==> src/rtl/block_buffer_if.sv <==
// Bus bundle between the address generator / DES core side and block_buffer.
// The master modport is the environment; the slave modport is the buffer itself.
interface block_buffer_if;
    logic [15:0] address;
    logic        write_en;
    logic        read_en;
    logic [7:0]  wdata;
    logic [63:0] block_out;
    logic        block_valid;
    logic        block_ready;
    logic        result_load;
    logic [63:0] result_in;
    logic [7:0]  rdata;
    logic        rdata_valid;
    logic        result_pending;
    logic        err;
    logic        err_clr;

    modport master (
        output address, write_en, read_en, wdata, block_ready,
               result_load, result_in, err_clr,
        input  block_out, block_valid, rdata, rdata_valid,
               result_pending, err
    );

    modport slave (
        input  address, write_en, read_en, wdata, block_ready,
               result_load, result_in, err_clr,
        output block_out, block_valid, rdata, rdata_valid,
               result_pending, err
    );
endinterface

==> src/rtl/block_buffer.sv <==
// Byte-wide staging buffer around a 64-bit DES core: assembles 8 written bytes
// into a block, hands it off, then lets the 8 result bytes be read back.
module block_buffer (
    input  logic           clk,
    input  logic           n_rst,
    block_buffer_if.slave  io_bus
);

    typedef enum logic [1:0] {FILL, FULL, BUSY, DRAIN} state_t;

    state_t      r_state;
    logic [2:0]  r_wrCount;
    logic [2:0]  r_rdCount;
    logic [63:0] r_block;
    logic [63:0] r_result;
    logic [7:0]  r_rdata;
    logic        r_rdataValid;
    logic        r_blockValid;
    logic        r_resultPending;
    logic        r_err;

    logic [2:0]  w_lane;
    logic [5:0]  w_laneBase;
    logic        w_wrErr;
    logic        w_rdErr;
    logic        w_ldErr;
    logic        w_anyErr;

    // Lane 0 is the most significant byte, so the bit offset is (7 - lane) * 8.
    assign w_lane     = io_bus.address[2:0];
    assign w_laneBase = {~w_lane, 3'b000};

    assign w_wrErr  = io_bus.write_en    && (r_state != FILL);
    assign w_rdErr  = io_bus.read_en     && (r_state != DRAIN);
    assign w_ldErr  = io_bus.result_load && (r_state != BUSY);
    assign w_anyErr = w_wrErr || w_rdErr || w_ldErr;

    always_ff @(posedge clk or negedge n_rst) begin
        if (!n_rst) begin
            r_state         <= FILL;
            r_wrCount       <= 3'd0;
            r_rdCount       <= 3'd0;
            r_block         <= 64'd0;
            r_result        <= 64'd0;
            r_rdata         <= 8'h00;
            r_rdataValid    <= 1'b0;
            r_blockValid    <= 1'b0;
            r_resultPending <= 1'b0;
            r_err           <= 1'b0;
        end else begin
            r_rdataValid <= 1'b0;

            // A fresh error wins over a simultaneous clear.
            if (w_anyErr) begin
                r_err <= 1'b1;
            end else if (io_bus.err_clr) begin
                r_err <= 1'b0;
            end

            case (r_state)
                FILL: begin
                    if (io_bus.write_en) begin
                        r_block[w_laneBase +: 8] <= io_bus.wdata;
                        if (r_wrCount == 3'd7) begin
                            r_state      <= FULL;
                            r_wrCount    <= 3'd0;
                            r_blockValid <= 1'b1;
                        end else begin
                            r_wrCount <= r_wrCount + 3'd1;
                        end
                    end
                end
                FULL: begin
                    if (io_bus.block_ready) begin
                        r_state      <= BUSY;
                        r_blockValid <= 1'b0;
                    end
                end
                BUSY: begin
                    if (io_bus.result_load) begin
                        r_result        <= io_bus.result_in;
                        r_state         <= DRAIN;
                        r_resultPending <= 1'b1;
                    end
                end
                DRAIN: begin
                    if (io_bus.read_en) begin
                        r_rdata      <= r_result[w_laneBase +: 8];
                        r_rdataValid <= 1'b1;
                        // Last byte out: start the next block from a clean slate.
                        if (r_rdCount == 3'd7) begin
                            r_state         <= FILL;
                            r_rdCount       <= 3'd0;
                            r_resultPending <= 1'b0;
                            r_block         <= 64'd0;
                        end else begin
                            r_rdCount <= r_rdCount + 3'd1;
                        end
                    end
                end
                default: r_state <= FILL;
            endcase
        end
    end

    assign io_bus.block_out      = r_block;
    assign io_bus.block_valid    = r_blockValid;
    assign io_bus.rdata          = r_rdata;
    assign io_bus.rdata_valid    = r_rdataValid;
    assign io_bus.result_pending = r_resultPending;
    assign io_bus.err            = r_err;

endmodule

==> src/flat_wrapper.sv <==
// flat-port wrapper written by rule: the top's interface ports become plain ports
module block_buffer_flat 
  (clk, n_rst, io_bus_address, io_bus_write_en, io_bus_read_en, io_bus_wdata, io_bus_block_ready, io_bus_result_load, io_bus_result_in, io_bus_err_clr, io_bus_block_out, io_bus_block_valid, io_bus_rdata, io_bus_rdata_valid, io_bus_result_pending, io_bus_err);
  block_buffer_if io_bus_i ();
  input  logic clk;
  input  logic n_rst;
  input wire logic [$bits(io_bus_i.address)-1:0] io_bus_address;
  input wire logic [$bits(io_bus_i.write_en)-1:0] io_bus_write_en;
  input wire logic [$bits(io_bus_i.read_en)-1:0] io_bus_read_en;
  input wire logic [$bits(io_bus_i.wdata)-1:0] io_bus_wdata;
  input wire logic [$bits(io_bus_i.block_ready)-1:0] io_bus_block_ready;
  input wire logic [$bits(io_bus_i.result_load)-1:0] io_bus_result_load;
  input wire logic [$bits(io_bus_i.result_in)-1:0] io_bus_result_in;
  input wire logic [$bits(io_bus_i.err_clr)-1:0] io_bus_err_clr;
  output wire logic [$bits(io_bus_i.block_out)-1:0] io_bus_block_out;
  output wire logic [$bits(io_bus_i.block_valid)-1:0] io_bus_block_valid;
  output wire logic [$bits(io_bus_i.rdata)-1:0] io_bus_rdata;
  output wire logic [$bits(io_bus_i.rdata_valid)-1:0] io_bus_rdata_valid;
  output wire logic [$bits(io_bus_i.result_pending)-1:0] io_bus_result_pending;
  output wire logic [$bits(io_bus_i.err)-1:0] io_bus_err;
  assign io_bus_i.address = io_bus_address;
  assign io_bus_i.write_en = io_bus_write_en;
  assign io_bus_i.read_en = io_bus_read_en;
  assign io_bus_i.wdata = io_bus_wdata;
  assign io_bus_i.block_ready = io_bus_block_ready;
  assign io_bus_i.result_load = io_bus_result_load;
  assign io_bus_i.result_in = io_bus_result_in;
  assign io_bus_i.err_clr = io_bus_err_clr;
  assign io_bus_block_out = io_bus_i.block_out;
  assign io_bus_block_valid = io_bus_i.block_valid;
  assign io_bus_rdata = io_bus_i.rdata;
  assign io_bus_rdata_valid = io_bus_i.rdata_valid;
  assign io_bus_result_pending = io_bus_i.result_pending;
  assign io_bus_err = io_bus_i.err;
  block_buffer u_core (.clk(clk), .n_rst(n_rst), .io_bus(io_bus_i));
endmodule
==> config.mk <==
export PLATFORM = asap7
export DESIGN_NAME = block_buffer_flat
export DESIGN_NICKNAME = d
export VERILOG_FILES = /design/src/rtl/block_buffer_if.sv /design/src/rtl/block_buffer.sv /design/src/flat_wrapper.sv
export SDC_FILE = /design/constraint.sdc
export NUM_CORES = 1
export LEC_CHECK = 0
export ABC_AREA = 1
export BUFFER_PORTS_ARGS = -buffer_cell BUFx2_ASAP7_75t_R
export CORE_UTILIZATION = 40
export CORNER = BC
export CTS_CLUSTER_DIAMETER = 15
export CTS_CLUSTER_SIZE = 24
export DETAILED_ROUTE_END_ITERATION = 8
export GPL_ROUTABILITY_DRIVEN = 0
export SLEW_MARGIN = 20
export SYNTH_ARGS = -nofsm -noshare
export SYNTH_HDL_FRONTEND = slang
export SYNTH_SLANG_ARGS = --single-unit
==> constraint.sdc <==
# times in ps, capacitances in fF
create_clock -name clk -period 262 [get_ports clk]
set_input_delay 52.4 -clock clk [delete_from_list [all_inputs] [get_ports clk]]
set_output_delay 52.4 -clock clk [all_outputs]
set_load 2 [all_outputs]
# Word-level counts from Yosys, hierarchy flattened
# Cells that the tools add are included.
# word_totals
register_bits	148
in_bits	95
out_inout_bits	76
elab_cells	74
# op_classes
addsub	3
n_eq_ne	13
shift	3
muxes	26
bitwise	1
n_reduce_logical	18
# ops
cell	n
2-to-1 mux 64 bit	3
one-hot mux 64 bit (2 select lines)	1
bitwise mux 64 bit	1
variable shift 8 x 8 -> 64 bit (first input constant)	1
variable part select 64 x 7 -> 8 bit	1
variable part select 8 x 8 -> 64 bit	1
2-to-1 mux 2 bit	6
inequality test 2 bit (second input constant)	6
AND reduction 4 bit	3
2-to-1 mux 1 bit	10
nonzero test 2 bit	5
negator 6 -> 8 bit	1
one-hot mux 2 bit (4 select lines)	1
adder 3 x 1 -> 3 bit (second input constant)	2
equality test 3 bit (second input constant)	2
2-to-1 mux 3 bit	2
AND reduction 2 bit	3
AND reduction 6 bit	1
equality test 2 bit (second input constant)	2
inequality test 2 x 1 -> 1 bit (second input constant)	2
one-hot mux 1 bit (2 select lines)	2
logical AND 1 bit	3
inverter 3 bit	1
equality test 2 x 1 -> 1 bit (second input constant)	1
other kinds (2)	3

# Logic depth before layout (Yosys ltp)
# Gate-level depths: netlist of the first run.
# depth
depth_word	6
mapped_depth	9
ltp_nobuf	7

# Worst setup path after synthesis of the first run
# No wires, ideal clock.
# synth_path
path_kind	input to register
startpoint	input port io_bus_address[2]
endpoint	register u_core.r_block[56], in the netlist u_core.io_bus.block_out[56]
setup_time_ps	15.7
arrival_ps	184.2
required_ps	246.3
slack_ps	62.1
cell_stages	6
n_path_buf	1
path_cell_list	BUFx2 > INVx2 > NAND2x1 > AND2x2 > OAI21x1 > OAI21x1
# synth_between
elab_chain_len	6
elab_cells_between_ends	7
classes_between	add/sub: 1; shift: 2; mux: 3; bitwise: 1
# synth_lines
item	line	rtl
start: declaration	flat_wrapper.sv:7	input wire logic [$bits(io_bus_i.address)-1:0] io_bus_address;
inverter 3 bit (*)	block_buffer.sv:31	assign w_laneBase = {~w_lane, 3'b000};
negator 6 -> 8 bit (*)	block_buffer.sv:63	r_block[w_laneBase +: 8] <= io_bus.wdata;
variable part select 8 x 8 -> 64 bit / variable shift 8 x 8 -> 64 bit (equally long branches)	block_buffer.sv:63	
bitwise mux 64 bit (*)	block_buffer.sv:63	
2-to-1 mux 64 bit (*)	block_buffer.sv:62	if (io_bus.write_en) begin
one-hot mux 64 bit (2 select lines) (*)	block_buffer.sv:60	case (r_state)
end signal: indexed assignment	block_buffer.sv:63	
end: declaration	block_buffer.sv:14	logic [63:0] r_block;
# Mark *: on every way between the ends. The rest lies on a longest branch, timed or not. The select of a mux whose other input is x is not followed.
# A chain may end at the register's enable or synchronous reset.

# Worst setup path after layout of the first run
# layout_path
startpoint	register u_core.r_state[0]
endpoint	register u_core.r_block[15], in the netlist u_core.io_bus.block_out[15]
# layout_between
elab_chain_len	3
elab_cells_between_ends	8
classes_between	eq/ne: 4; mux: 1; reduce/logical: 3
# layout_lines
item	line	rtl
start: declaration	block_buffer.sv:11	state_t r_state;
start signal: assignment	block_buffer.sv:40	r_state <= FILL;
start signal: assignment	block_buffer.sv:65	r_state <= FULL;
start signal: assignment	block_buffer.sv:75	r_state <= BUSY;
equality test 2 bit / logical NOT 2 bit (equally long branches)	block_buffer.sv:60	
inequality test 2 x 1 -> 1 bit (no source line) (tied with other cells)	--	
AND reduction 4 bit (no source line)	--	
# Parallel ways exist; a longest one is shown, timed or not.

==> results of run 1 <==
[flip-flops by register name, summed over array words and instances (netlist names)]
| register | cells |
|---|---|
| u_core.io_bus.block_out | 64 |
| u_core.r_result | 64 |
| u_core.io_bus.rdata | 8 |
| u_core.r_rdCount | 3 |
| u_core.r_wrCount | 3 |
| u_core.r_state | 2 |
| u_core.io_bus.block_valid | 1 |
| u_core.io_bus.err | 1 |
| u_core.io_bus.rdata_valid | 1 |
| u_core.io_bus.result_pending | 1 |
[power groups by stage]
stage               registers (mW)  logic (mW)  clock network [mW]
floorplan                     1.70        1.82                   0
global placement              1.73        2.25                   0
detailed placement            1.73        2.26                   0
CTS                           1.71        2.27               0.786
global route                  1.73        2.37               0.813
finish                        1.71        2.25               0.779
[worst max-delay path by stage]
stage / from / to / slack [ps] / cells after the start
6_report: u_core.r_state[0] / u_core.io_bus.block_out[15] / 12 / 7
5_1_grt: u_core.r_state[0] / u_core.io_bus.block_out[15] / 7 / 7
4_1_cts: u_core.r_state[1] / u_core.io_bus.block_out[15] / 17 / 7
3_5_place_dp: u_core.r_state[0] / u_core.io_bus.block_out[15] / 21 / 7
3_3_place_gp: u_core.r_state[0] / u_core.io_bus.block_out[23] / 23 / 7
2_1_floorplan: io_bus_address[2] / u_core.io_bus.block_out[56] / 62 / 6
[area by class of cell]
cell class	count	area share [%]
Clock buffer	20	2.69
Clock inverter	11	0.681
Inverter	112	3.56
Multi-Input combinational cell	461	34.8
Sequential cell	148	40.3
Tap cell	122	2.56
Tie cell	148	4.65
Timing Repair Buffer	191	10.8
[layer usage]
metal / global-route usage (%) / share of wire [%] / up-vias
M3: 16.9 / 48 / 402
M6: 0 / 0 / 0
M7: 0 / 0 / -
M5: 2.49 / 3.7 / 0
M2: 21.1 / 41 / 4298
M4: 2.69 / 8.2 / 79
M1: - / - / 2898
[critical path: stages (launching register included)]
cell and delay, ps:
DFFASRHQNx1 48, BUFx3 24, NAND3x1 20, NAND2x1 20
NAND2x2 12, INVx2 32, NAND2x1 49, OAI21x1 16
[layout by cell type, fill, tap and decap left out]
master / n
BUFx3: 20
INVx5: 4
BUFx10: 16
OAI21x1: 167
NAND2x1: 118
AOI22x1: 1
INVx4: 2
NAND2x2: 4
NAND3x1: 3
OA21x2: 66
NOR3x1: 12
BUFx2: 166
AOI21x1: 6
BUFx12: 1
INVx3: 5
BUFx24: 1
XOR2x2: 4
BUFx6f: 6
OAI22x1: 3
OR2x4: 1
NOR2x1: 53
AND2x2: 12
AO21x1: 7
OR2x2: 1
BUFx4: 1
INVx1: 108
NOR2x2: 3
DFFASRHQNx1: 148
TIEHIx1: 148
INVx2: 4
[metrics by stage]
stage               instance area, um^2  hold slack (ps)  instances  util [%]
floorplan                           119             35.5        906         -
global placement                    134             37.9       1174      48.6
detailed placement                  134             38.0       1174      48.6
CTS                                 139             1.47       1207      50.3
global route                        139           0.0164       1213      50.5
finish                              139             1.58       1213      50.5
[cell families after synthesis]
group | count (synthesis) | synth area share (%)
AO/OA/AOI/OAI | 250 | 24.9
buffers and inverters | 149 | 7.31
flip-flops | 148 | 49.8
other | 1 | 0.0388
AND/OR/NAND/NOR | 207 | 17.4
XOR/XNOR | 4 | 0.569
[timing repair]
item | in CTS | in global routing
gates resized for setup | 0 | 0
hold buffers | 2 | 6
endpoints found under the hold margin | 3 | 6
==> results.md, run 1 <==
- Unique cell type count in the Yosys netlist: 23
- Routed Antenna Nets: 0
- Count of mapped cells out of synthesis: 759
- Depth of the CTS H-tree: 4
- Floorplan die height: 18.8 um
- Final-stage net count: 1,174
- Cell type with the highest aggregate area in the netlist: DFFASRHQNx1
- Yosys Warn Count: 1
- Post-Syn Area per Cell: 0.148 um^2
- Num Clock Sinks: 148
- Total length of routed wires: 2450 um
- Class of the tightest hold or removal check: in -> reg
- Port buffer count: 157
- Leading cell type by number of instances after synthesis: OAI21x1
- Top FF cell, synth: DFFASRHQNx1
- DRC violations left: 0
- Worst clock skew: 4.72 ps
- CTS tree: done
- Sum of net half-perimeters after detailed placement: 1820 um
- CP max FO: 15
- Worst r2r src: u_core.r_state[0]
- Endpoint of the worst hold-timing path: u_core.r_result[29]
- GR Overflow Total: 0
- Worst-Margin Slew: 111 ps
- CTS root buffer: BUFx4
- Minimum clock period after layout: 250 ps
- Sequential fraction of the synthesis area: 49.8%
- FP Rows: 61
- Switching share of total power: 41.0%
- Relative slew slack: 65.3%
- Design Power: 4.74 mW
- Reg clk slew, reported paths: 16 ps
- Synth area leaders: DFFASRHQNx1 50%, OAI21x1 17%, NAND2x1 9.2%
- Wire length of the first global-routing pass: 3810 um
- Top cell type's share of synthesized area: 49.8%
- Worst path setup slack after routing: 12.4 ps
- Type of destination of the critical path: flop
- Length of routed wiring on M2: 994 um
- Area of the core: 276 um^2
- Worst IR drop on VDD: 9.89 mV
- WL M4: 201 um
- # Max-Cap Violations: 0
- Top-level I/O count: 171
- F_max: 4010 MHz
- Total via count in the routed design: 7,677
- Clock buffers created by TritonCTS: 17
- Antenna diode instance count: 0
- Synth-to-Final Area Change: 23.5%
- Via count of the first global-routing pass: 7,085
- Endpoint of the worst register-to-register path: u_core.io_bus.block_out[15]
- Total setup violations reported at the end of the flow: 0
- Result of the run: finished, final reports clean
- Setup_tns: 0 ps
- Worst hold stages: 2
- Cell area after technology mapping: 113 um^2
- RSZ-0062 raised after global routing: false
- Number of max-slew violations in the final report: 0
- TritonRoute pass-1 iters: 3
- Reg area: 56.1 um^2
- Area of the multi-input gates: 48.4 um^2
- Comb power frac: 47.5%
- Post-CTS Setup Repair Bufs: 0
- Max Buffers Root-to-Sink: 2
- Maximum number of pins on one net before global-route repair: 65
- Total die area: 353 um^2
- Startpoint kind of the worst setup timing path: flop
- Pre-CTS setup slack: 21.2 ps
- Filler cell count: 1,530
- Fraction of synthesis flops using an asynchronous set or reset pin: 100%
- GRT Total Usage: 8.75%
- DRT iter0 DRCs: 128
- Die width: 18.8 um
- Detail-routed via count per cell: 6.33
- Share of post-route cells with drive strength above 1: 29.1%
- Initial core utilization: 40.9%
- Net switching power: 1.94 mW
- Part of the total power dissipated in the clock network: 16.4%
- Flop and latch count out of synthesis: 148
- Final Hold Viols: 0
- Cells on worst reg2reg path: 7
- Most used standard cells in the synthesized netlist: 167 x OAI21x1, 148 x DFFASRHQNx1, 119 x NAND2x1, 108 x INVx1, 66 x OA21x2
- Leakage Power: 65.9 nW
- Cell Int Power: 2.80 mW
- Worst endpoint required time: 307 ps
- Worst setup path category: reg -> reg
- Data arrival at the endpoint of the critical path: 295 ps
- Clock latency of the later-clocked register in the worst-skew pair: 64 ps
- Per-cell routed wire length: 2.02 um
- Reg-to-reg setup timing slack: 12 ps
- Sequential group share of total power: 36.1%
- Startpoint of the worst hold path: io_bus_result_in[29]
- Share of the cycle needed by the critical path after routing: 95.3%
- M3 wire length: 1170 um
- Power density relative to cell area: 34,000 mW/mm^2
No activity file was read; power rests on OpenSTA's default activity.
==> run 2: changes to the inputs <==
Settings changed: PLACE_DENSITY from default to 0.61.
==> run 2 against run 1 <==
Via count increased by 2.7%. Critical endpoint unchanged. Combinational power about the same. Core utilization increased by 0.63 points.
==> results.md, run 2 (same netlist as run 1, synthesis figures left out) <==
- Worst r2r src: u_core.r_state[1]
- Total stage count of the critical path: 7 (unchanged)
- Share of the cycle needed by the critical path after routing: 97.5% (+2.2 points)
- Worst endpoint required time: 308 ps (about the same)
- Clock buffers created by TritonCTS: 17 (unchanged)
- Worst-Margin Slew: 129 ps (+17.8 ps)
- Post-placement cell area: 133 um^2 (-0.48%)
- M3 wire length: 1170 um (unchanged)
- # Max-Cap Violations: 0 (unchanged)
- Endpoint of the worst register-to-register path: u_core.io_bus.block_out[15]
- Per-cell routed wire length: 1.99 um (-1.7%)
- Worst setup path category: reg -> reg
- Crit-path max cell delay: 68 ps (+19 ps)
- GR Overflow Total: 0 (unchanged)
- Post-CTS Setup Repair Bufs: 0 (unchanged)
- Worst path setup slack after routing: 6.50 ps (-5.88 ps)
- Synth-to-Final Area Change: 25.1%
- Share of post-route cells with drive strength above 1: 30.8% (+1.7 points)
- Busiest grt layer: M2
- Total via count in the routed design: 7,884 (+2.7%)
- Launch point of the critical path: u_core.r_state[1]
- Top library cells by usage in the layout, fill and taps aside: 194 x BUFx2, 167 x OAI21x1, 148 x DFFASRHQNx1, 148 x TIEHIx1, 118 x NAND2x1
- End point of the critical path: u_core.io_bus.block_out[15]
- Most common cell after layout, fill and taps aside: BUFx2
- CP dominant cell by count: NAND2x1
- Minimum clock period after layout: 256 ps (+5.88 ps)
- Relative slew slack: 59.7% (-5.6 points)
- Filler cell count: 1,554 (+1.6%)
- Depth of the CTS H-tree: 4 (unchanged)
- DRT iter0 DRCs: 163 (+27%)
- Die width: 18.8 um (unchanged)
- Num Clock Sinks: 148 (unchanged)
- Via count of the first global-routing pass: 7,152 (+0.95%)
- Number of max-slew violations in the final report: 0 (unchanged)
- Reg-to-reg setup timing slack: 6 ps (-6 ps)
- Sum of buffers and inverters on the critical path: 1 (-1)
- Maximum number of pins on one net before global-route repair: 65 (unchanged)
- Final-stage net count: 1,200 (+2.2%)
- Max Buffers Root-to-Sink: 2 (unchanged)
- Total setup violations reported at the end of the flow: 0 (unchanged)
- Setup_tns: 0 ps (unchanged)
- Slowest cell on the critical path: DFFASRHQNx1
- Leakage Power: 66.2 nW (+0.42%)
- Sum of net half-perimeters after detailed placement: 1800 um (-0.89%)
- Startpoint kind of the worst setup timing path: flop
- RSZ-0062 raised after global routing: true
- Type of destination of the critical path: flop
- Finished Cell Area: 141 um^2 (+1.3%)
- CP max FO: 15 (unchanged)
- Worst clock skew: 4.17 ps (-0.553 ps)
- F_max: 3910 MHz (-2.3%)
- Detail-routed via count per cell: 6.36 (+0.46%)
- Crit path cell chain: NOR2x2 > NAND2x1 > NAND2x1 > NAND2x2 > INVx2 > NAND2x1 > OAI21x1
- CTS tree: done
- GRT Total Usage: 8.78% (+0.025 points)
- WL M4: 227 um (+13%)
- Top-level I/O count: 171 (unchanged)
- Class of the tightest hold or removal check: in -> reg
- Antenna diode instance count: 0 (unchanged)
- DRC violations left: 0 (unchanged)
- Worst IR drop on VDD: 7.68 mV (-22%)
- Pre-CTS setup slack: 10.8 ps (-10.4 ps)
- Routing usage on M4: 3.20% (+0.51 points)
- Reg clk slew, reported paths: 13 ps (-2 ps)
- TritonRoute pass-1 iters: 3 (unchanged)
- Initial core utilization: 40.9% (unchanged)
- Clock latency of the later-clocked register in the worst-skew pair: 64 ps (about the same)
- Total length of routed wires: 2470 um (+0.53%)
- Data arrival at the endpoint of the critical path: 302 ps (+7 ps)
- Power density relative to cell area: 33,600 mW/mm^2 (-1.3%)
- Routed Antenna Nets: 0 (unchanged)
- CTS root buffer: BUFx4
- Floorplan die height: 18.8 um (unchanged)
- Length of routed wiring on M2: 984 um (-1.0%)
- Result of the run: finished, final reports clean
- Cells on worst reg2reg path: 7 (unchanged)
- Wire length of the first global-routing pass: 3800 um (-0.29%)
- GRT M2 Usage: 20.9% (-0.20 points)
- Port buffer count: 157 (unchanged)
- Total die area: 353 um^2 (unchanged)
- Top cell family by delay on the critical path: simple AND/OR/NAND/NOR gates
- FP Rows: 61 (unchanged)
- M3 demand-to-capacity share in global routing: 16.7% (-0.27 points)
- Final Hold Viols: 0 (unchanged)
- Area of the core: 276 um^2 (unchanged)
run 2: cell types whose count changed in the layout (fill, tap and decap cells not counted):
cell,delta
BUFx24,-1
BUFx3,+1
INVx4,+4
BUFx8,+1
INVx3,-5
BUFx6f,-2
INVx5,+1
BUFx12,-1
BUFx2,+28
CKINVDCx5p33,+1
run 2: worst reg2reg max path: stages, from the launching register on:
cell         delay [ps]
DFFASRHQNx1          68
NOR2x2               28
NAND2x1              14
NAND2x1              15
NAND2x2              11
INVx2                33
NAND2x1              50
OAI21x1              20
run 2: layout make-up:
type | count | area, um^2 | share of cell area [%]
tap | 122 | 3.56 | 2.52
tie | 148 | 6.47 | 4.59
sequential | 148 | 56.1 | 39.8
timing repair buffer | 217 | 16.4 | 11.6
clock inverter | 12 | 1.36 | 0.962
multi-input combinational | 461 | 48.4 | 34.3
clock buffer | 20 | 3.69 | 2.62
inverter | 112 | 4.96 | 3.52
run 2: power by group:
part | switching, mW | internal, mW
Clock | 0.373 | 0.418
Combinational | 1.32 | 0.898
Sequential | 0.258 | 1.46
Total | 1.95 | 2.78
run 2: worst min path at each step:
stage / slack [ps] / to / startpoint / cells past startpoint
floorplan: 35 / u_core.io_bus.block_out[0] / n_rst / 0
global placement: 38 / u_core.io_bus.err / u_core.io_bus.err / 1
detailed placement: 38 / u_core.io_bus.err / u_core.io_bus.err / 1
CTS: 0.04 / u_core.r_result[36] / io_bus_result_in[36] / 2
global route: 0.2 / u_core.r_result[23] / io_bus_result_in[23] / 2
finish: 4 / u_core.r_result[54] / io_bus_result_in[54] / 2
run 2: metrics by stage:
step / total power [mW] / std cells / hold slack (ps) / utilization (%)
2_1_floorplan: 3.52 / 906 / 35.5 / -
3_3_place_gp: 3.95 / 1172 / 37.9 / 48.3
3_5_place_dp: 3.96 / 1172 / 38.1 / 48.3
4_1_cts: 4.75 / 1205 / 0.0441 / 50.2
5_1_grt: 4.92 / 1240 / 0.191 / 51.1
6_report: 4.73 / 1240 / 3.87 / 51.1
run 2: per-layer routing:
| layer | vias up | part of all wire, % |
|---|---|---|
| M1 | 2951 | - |
| M2 | 4415 | 40 |
| M3 | 430 | 47 |
| M4 | 88 | 9.2 |
| M5 | 0 | 3.5 |
| M6 | 0 | 0 |
| M7 | - | 0 |
run 2: what timing repair did:
item,in CTS,in global routing
endpoints found under the setup margin,0,9
hold buffers,1,35
resized for setup,0,0
endpoints found under the hold margin,1,35
